`config.mk`:
```
export PLATFORM = asap7
export DESIGN_NAME = lc3_memaccess_ctrl
export DESIGN_NICKNAME = d
export VERILOG_FILES = /design/src/rtl/lc3_memaccess_ctrl.sv
export SDC_FILE = /design/constraint.sdc
export NUM_CORES = 1
export LEC_CHECK = 0
export BUFFER_PORTS_ARGS = -buffer_cell BUFx2_ASAP7_75t_R
export CORE_ASPECT_RATIO = 1.4
export CORE_MARGIN = 1.5
export CORE_UTILIZATION = 55
export CORNER = BC
export CTS_BUF_LIST = BUFx4_ASAP7_75t_R BUFx8_ASAP7_75t_R BUFx16f_ASAP7_75t_R
export DETAILED_ROUTE_END_ITERATION = 10
export MAX_ROUTING_LAYER = M5
export PLACE_DENSITY = 0.82
export SLEW_MARGIN = 15
export SYNTH_ARGS = -nofsm -noshare
export SYNTH_HDL_FRONTEND = slang
export SYNTH_SLANG_ARGS = --single-unit
```
`constraint.sdc`:
```
# times in ps, capacitances in fF
create_clock -name clock -period 260 [get_ports clock]
set_clock_uncertainty 10 [all_clocks]
set_input_delay 26 -clock clock [delete_from_list [all_inputs] [get_ports clock]]
set_output_delay 26 -clock clock [all_outputs]
set_load 2 [all_outputs]
```
`src/rtl/lc3_memaccess_ctrl.sv`:
```
// ---------------------------------------------------------------------------
// lc3_memaccess_ctrl
//
// Data-memory access sequencer for the LC3 MemAccess stage. It takes one
// load/store request at a time (LD, LDI, ST, STI) and runs a variable-latency
// req/ack handshake to data memory. It then presents the result through a
// valid/ready response handshake. Indirect ops first read a pointer and then
// access the pointed-to location. An access phase that waits MAX_WAIT cycles
// without an ack is aborted and reported with rsp_err.
//
// Ports:
//   clock, reset          rising-edge clock, asynchronous active-low reset
//   req_valid/req_ready   request handshake (ready only while idle)
//   req_op                00 LD, 01 LDI, 10 ST, 11 STI
//   req_addr, req_data    effective address and store data
//   DMem_req/DMem_ack     memory access handshake
//   DMem_addr/din/rd      memory address, write data, 1 = read
//   DMem_dout             memory read data, valid with DMem_ack
//   mem_state             0 read, 1 indirect read, 2 write, 3 idle
//   memout                last load result, held between responses
//   rsp_valid/rsp_ready   response handshake
//   rsp_err               response is a timeout abort
//
// ADDR_W must not exceed DATA_W, because the indirect pointer is taken from
// the low ADDR_W bits of the read data.
// ---------------------------------------------------------------------------
module lc3_memaccess_ctrl #(
   parameter int DATA_W   = 16,
   parameter int ADDR_W   = 16,
   parameter int MAX_WAIT = 15
) (
   input  logic              clock,
   input  logic              reset,
   input  logic              req_valid,
   output logic              req_ready,
   input  logic [1:0]        req_op,
   input  logic [ADDR_W-1:0] req_addr,
   input  logic [DATA_W-1:0] req_data,
   output logic              DMem_req,
   input  logic              DMem_ack,
   output logic [ADDR_W-1:0] DMem_addr,
   output logic [DATA_W-1:0] DMem_din,
   output logic              DMem_rd,
   input  logic [DATA_W-1:0] DMem_dout,
   output logic [1:0]        mem_state,
   output logic [DATA_W-1:0] memout,
   output logic              rsp_valid,
   input  logic              rsp_ready,
   output logic              rsp_err
);

   // The counter must be able to hold MAX_WAIT. It keeps one bit even when
   // the timeout is disabled, so the logic stays legal.
   localparam int CNT_W = (MAX_WAIT > 0) ? $clog2(MAX_WAIT + 1) : 1;
   localparam logic [CNT_W-1:0] CNT_MAX = CNT_W'(MAX_WAIT);

   typedef enum logic [2:0] {
      ST_IDLE,
      ST_IND,
      ST_RD,
      ST_WR,
      ST_RSP
   } state_t;

   state_t            state_q,     state_d;
   logic              store_q,     store_d;
   logic [ADDR_W-1:0] dmem_addr_q, dmem_addr_d;
   logic [DATA_W-1:0] dmem_din_q,  dmem_din_d;
   logic [DATA_W-1:0] memout_q,    memout_d;
   logic              rsp_err_q,   rsp_err_d;
   logic [CNT_W-1:0]  wait_cnt_q,  wait_cnt_d;
   logic              timeout_hit;

   // The limit applies only to a cycle without an ack. An ack on the limit
   // cycle is handled first in every access state, so the ack wins.
   assign timeout_hit = (MAX_WAIT != 0) && (wait_cnt_q == CNT_MAX);

   // Next-state logic. Every register holds unless a transition updates it.
   // The wait counter restarts on every entry into an access phase, so each
   // pointer read and each data access gets its own MAX_WAIT budget.
   always_comb begin
      state_d     = state_q;
      store_d     = store_q;
      dmem_addr_d = dmem_addr_q;
      dmem_din_d  = dmem_din_q;
      memout_d    = memout_q;
      rsp_err_d   = rsp_err_q;
      wait_cnt_d  = wait_cnt_q;

      case (state_q)
         ST_IDLE: begin
            if (req_valid) begin
               store_d     = req_op[1];
               dmem_addr_d = req_addr;
               if (req_op[1]) begin
                  dmem_din_d = req_data;
               end
               wait_cnt_d = '0;
               if (req_op[0]) begin
                  state_d = ST_IND;
               end else if (req_op[1]) begin
                  state_d = ST_WR;
               end else begin
                  state_d = ST_RD;
               end
            end
         end

         ST_IND: begin
            if (DMem_ack) begin
               dmem_addr_d = DMem_dout[ADDR_W-1:0];
               wait_cnt_d  = '0;
               state_d     = store_q ? ST_WR : ST_RD;
            end else if (timeout_hit) begin
               rsp_err_d = 1'b1;
               state_d   = ST_RSP;
            end else if (wait_cnt_q != CNT_MAX) begin
               wait_cnt_d = wait_cnt_q + CNT_W'(1);
            end
         end

         ST_RD: begin
            if (DMem_ack) begin
               memout_d  = DMem_dout;
               rsp_err_d = 1'b0;
               state_d   = ST_RSP;
            end else if (timeout_hit) begin
               rsp_err_d = 1'b1;
               state_d   = ST_RSP;
            end else if (wait_cnt_q != CNT_MAX) begin
               wait_cnt_d = wait_cnt_q + CNT_W'(1);
            end
         end

         ST_WR: begin
            if (DMem_ack) begin
               rsp_err_d = 1'b0;
               state_d   = ST_RSP;
            end else if (timeout_hit) begin
               rsp_err_d = 1'b1;
               state_d   = ST_RSP;
            end else if (wait_cnt_q != CNT_MAX) begin
               wait_cnt_d = wait_cnt_q + CNT_W'(1);
            end
         end

         ST_RSP: begin
            if (rsp_ready) begin
               state_d = ST_IDLE;
            end
         end

         default: begin
            state_d = ST_IDLE;
         end
      endcase
   end

   // State and datapath registers. Reset abandons any access in flight at
   // once and produces no response.
   always_ff @(posedge clock or negedge reset) begin
      if (!reset) begin
         state_q     <= ST_IDLE;
         store_q     <= 1'b0;
         dmem_addr_q <= '0;
         dmem_din_q  <= '0;
         memout_q    <= '0;
         rsp_err_q   <= 1'b0;
         wait_cnt_q  <= '0;
      end else begin
         state_q     <= state_d;
         store_q     <= store_d;
         dmem_addr_q <= dmem_addr_d;
         dmem_din_q  <= dmem_din_d;
         memout_q    <= memout_d;
         rsp_err_q   <= rsp_err_d;
         wait_cnt_q  <= wait_cnt_d;
      end
   end

   // Handshake outputs are decoded from the state register. DMem_req stays
   // high from the pointer phase into the data phase of an indirect access.
   always_comb begin
      req_ready = 1'b0;
      DMem_req  = 1'b0;
      DMem_rd   = 1'b0;
      rsp_valid = 1'b0;
      mem_state = 2'd3;
      case (state_q)
         ST_IDLE: begin
            req_ready = 1'b1;
         end
         ST_IND: begin
            DMem_req  = 1'b1;
            DMem_rd   = 1'b1;
            mem_state = 2'd1;
         end
         ST_RD: begin
            DMem_req  = 1'b1;
            DMem_rd   = 1'b1;
            mem_state = 2'd0;
         end
         ST_WR: begin
            DMem_req  = 1'b1;
            mem_state = 2'd2;
         end
         ST_RSP: begin
            rsp_valid = 1'b1;
         end
         default: begin
            mem_state = 2'd3;
         end
      endcase
   end

   assign DMem_addr = dmem_addr_q;
   assign DMem_din  = dmem_din_q;
   assign memout    = memout_q;
   assign rsp_err   = rsp_err_q;

endmodule

```
==> flow_summary_export.csv <==
group,metric,value,unit
outcome,outcome,"finished, violations left",
outcome,failed_checks,"negative hold slack",
timing,fin_hold_ws,-1.04,ps
grt,grt_pass1_vias,3730,
clocking,cts_hold_repair.buffers,87,
detailed_routing,initialDrtViolationCount,73,
power,p_leak,29.4,nW
detailed_routing,routed_wirelength,1080,um
grt,first_pass_grt_wire_length,1740,um
synth,post-synth-top-area-fraction,48.9,%
timing,layout_worst_path_cycle_share,86.7,%
synth,synthMostInstantiatedCell,"INVx1_ASAP7_75t_R",
min_path,timing.hold.worst.class,"in -> async",
die,chipWidth,10.6,um
die,placeableCoreArea,77.6,um2
clocking,clkLatencyLatePin,45,ps
synth,syn-instance-count,312,
die,fp.dieArea,144,um2
timing,final_setup_violation_count,0,
placement,dp_hpwl,751,um
timing,tightest_slew,205,ps
grt,pin_count_of_the_biggest_net_entering_global_routing,58,
clocking,cts_inserted_buffers,9,
setup_path,worstPathMaxFanout,20,
synth,syn_avg_cell_area,0.142,um2
timing,final.setup.tns,0,ps
placement,placed_cell_area,55.0,um2
detailed_routing,detailroute.via_count,3795,
timing,unrepaired_setup_endpoints_after_global_routing,"no",
setup_path,timing_worst_setup_path_type,"reg -> reg",
cells_and_area,seq_area,21.6,um2
die,io_pins,110,
timing,timing_max_transition_violations_final,0,
detailed_routing,post_drt_wl_per_cell,1.69,um
clocking,cts-htree-levels,3,
die,floorplan.die.height,13.6,um
clocking,post-cts-setup-buffer-count,0,
synth,synth_area_leaders,"DFFASRHQNx1_ASAP7_75t_R 49%, INVx1_ASAP7_75t_R 5.9%, AO21x1_ASAP7_75t_R 5.2%",
power,vdd_ir_drop_max,8230,uV
detailed_routing,drt-vias-per-instance,5.92,
setup_path,r2r_cells,3,
setup_path,reg2reg_to,"wait_cnt_q[3]",
setup_path,arrival,245,ps
timing,timing.slew.headroom,35.9,%
cells_and_area,layout.cells.non_filler,641,
synth,ys_seq_elements,57,
grt,grt_use_total,12.3,%
detailed_routing,ant_nets_after_route,0,
clocking,root_buffer,"BUFx4_ASAP7_75t_R",
cells_and_area,fraction_of_final_layout_cells_sized_beyond_drive_strength_1,46.7,%
power,power_density,32500,nW/um2
cells_and_area,nets,615,
timing,finalWorstPathRequiredPeriod,225,ps
clocking,deepest_clock_path_buffer_count,2,
cells_and_area,area_used_by_multi_input_combinational_logic,17.4,um2
clocking,cts.clk_slew.worst_paths,15,ps
synth,predominant_post_synthesis_flop_cell,"DFFASRHQNx1_ASAP7_75t_R",
cells_and_area,antennaDiodeCount,0,
clocking,cts_repair_resize_count,0,
setup_path,critical_path.endpoint_type,"flop",
timing,final_hold_viol_count,2,
synth,synth.cell_area,44.2,um2
placement,place.gp.congestion,0.571,
detailed_routing,detail_route.first_pass.iterations,4,
synth,synth.top_cells.by_count,"60 x INVx1_ASAP7_75t_R, 57 x DFFASRHQNx1_ASAP7_75t_R, 26 x AO21x1_ASAP7_75t_R, 20 x OA21x2_ASAP7_75t_R",
setup_path,cp_data_required_time,280,ps
synth,yosysSeqAreaShare,48.9,%
cells_and_area,fillers,384,
power,report.power.total,2.04,mW
setup_path,timing.reg2reg.setup_slack,35,ps
cells_and_area,syn_to_final_growth,42.4,%
die,num_rows,38,
grt,grt.overflow.total,0,
synth,yosysWarningCount,1,
setup_path,cp-start-kind,"flop",
cells_and_area,design_area,62.9,um2
placement,placed_cells,538,
timing,fmax,4440,MHz
die,floorplan.initialDensity,56.9,%
synth,ys_types,35,
synth,asyncSetResetFlopFracSynth,100,%
clocking,clock-sinks,57,
synth,netlist.top_cell.by_area,"DFFASRHQNx1_ASAP7_75t_R",
detailed_routing,route.detailed.drc,0,
placement,port_buffer_count,109,
clocking,clock_tree_from_tritoncts,"done",
job,drv_cap,0,
setup_path,r2r-start,"state_q[2]",
## worst max-delay path by stage
stage	startpoint	to	slack [ps]	cells past startpoint
3_5_place_dp	state_q[2]	wait_cnt_q[3]	40	3
6_report	state_q[2]	wait_cnt_q[3]	35	3
4_1_cts	state_q[1]	mem_state[1]	34	4
3_3_place_gp	state_q[2]	wait_cnt_q[3]	44	3
5_1_grt	state_q[1]	mem_state[1]	28	4
2_1_floorplan	state_q[2]	wait_cnt_q[2]	84	5
## state kept, by name, summed over array words and instances, names as in the netlist
signal and count:
DMem_addr 16, DMem_din 16, memout 16, wait_cnt_q 4, state_q 3, rsp_err 1
store_q 1
## cell families (layout without fill, tap and decap cells)
family | after synthesis | count (layout) | synth area share [%]
other | 1 | 57 | 0.0990
AO/OA/AOI/OAI | 100 | 100 | 24.3
XOR/XNOR | 1 | 1 | 0.363
buffers and inverters | 82 | 279 | 11.5
AND/OR/NAND/NOR | 71 | 71 | 14.8
flip-flops | 57 | 57 | 48.9
## cells in the final DEF, fill, tap and decap left out, drive strengths merged
cell type    n
AND4         2
XOR2         1
OR3         19
AND3        18
BUF        212
OR4          2
OA22         1
NOR2        18
OA211        1
TIEHI       57
OA221        1
INV         67
AO22         2
AOI22        1
AND2         7
DFFASRHQN   57
NAND2        4
AO21        35
AO32         2
OR2          1
OAI22        2
AOI21       16
OA21        20
OAI21       19
## cell type report
type	instances	area share (%)
repair buffers	201	23.5
flip-flops and latches	57	34.4
tie cells	57	3.97
multi-input cells	172	27.7
clock inverters	5	0.580
well taps	76	3.53
clock buffers	11	1.90
inverters	62	4.43
## layer usage
metal | vias up | GRT usage [%] | wire [um]
M3 | 282 | 19.0 | 531
M5 | 0 | 5.15 | 77
M7 | - | - | 0
M1 | 1453 | - | -
M2 | 1995 | 19.5 | 381
M6 | 0 | - | 0
M4 | 65 | 2.40 | 90
## where the power goes
group / leakage [nW] / switching (mW) / total (mW) / internal (mW)
sequential: 6.61 / 0.122 / 0.677 / 0.555
clock: 1.16 / 0.128 / 0.245 / 0.117
combinational: 21.6 / 0.592 / 1.12 / 0.527
## critical path, stage by stage (launching register included)
cell                     delay, ps
DFFASRHQNx1_ASAP7_75t_R         73
NAND2x2_ASAP7_75t_R             50
NOR2x2_ASAP7_75t_R              54
OAI22x1_ASAP7_75t_R             18
## metrics by stage
stage	setup slack, ps	utilization [%]
2_1_floorplan	83.9	-
3_3_place_gp	44.0	70.9
3_5_place_dp	40.4	70.9
4_1_cts	34.3	81.1
5_1_grt	27.7	81.1
6_report	34.6	81.1
Note: power is estimated with default switching activity, not from simulation.
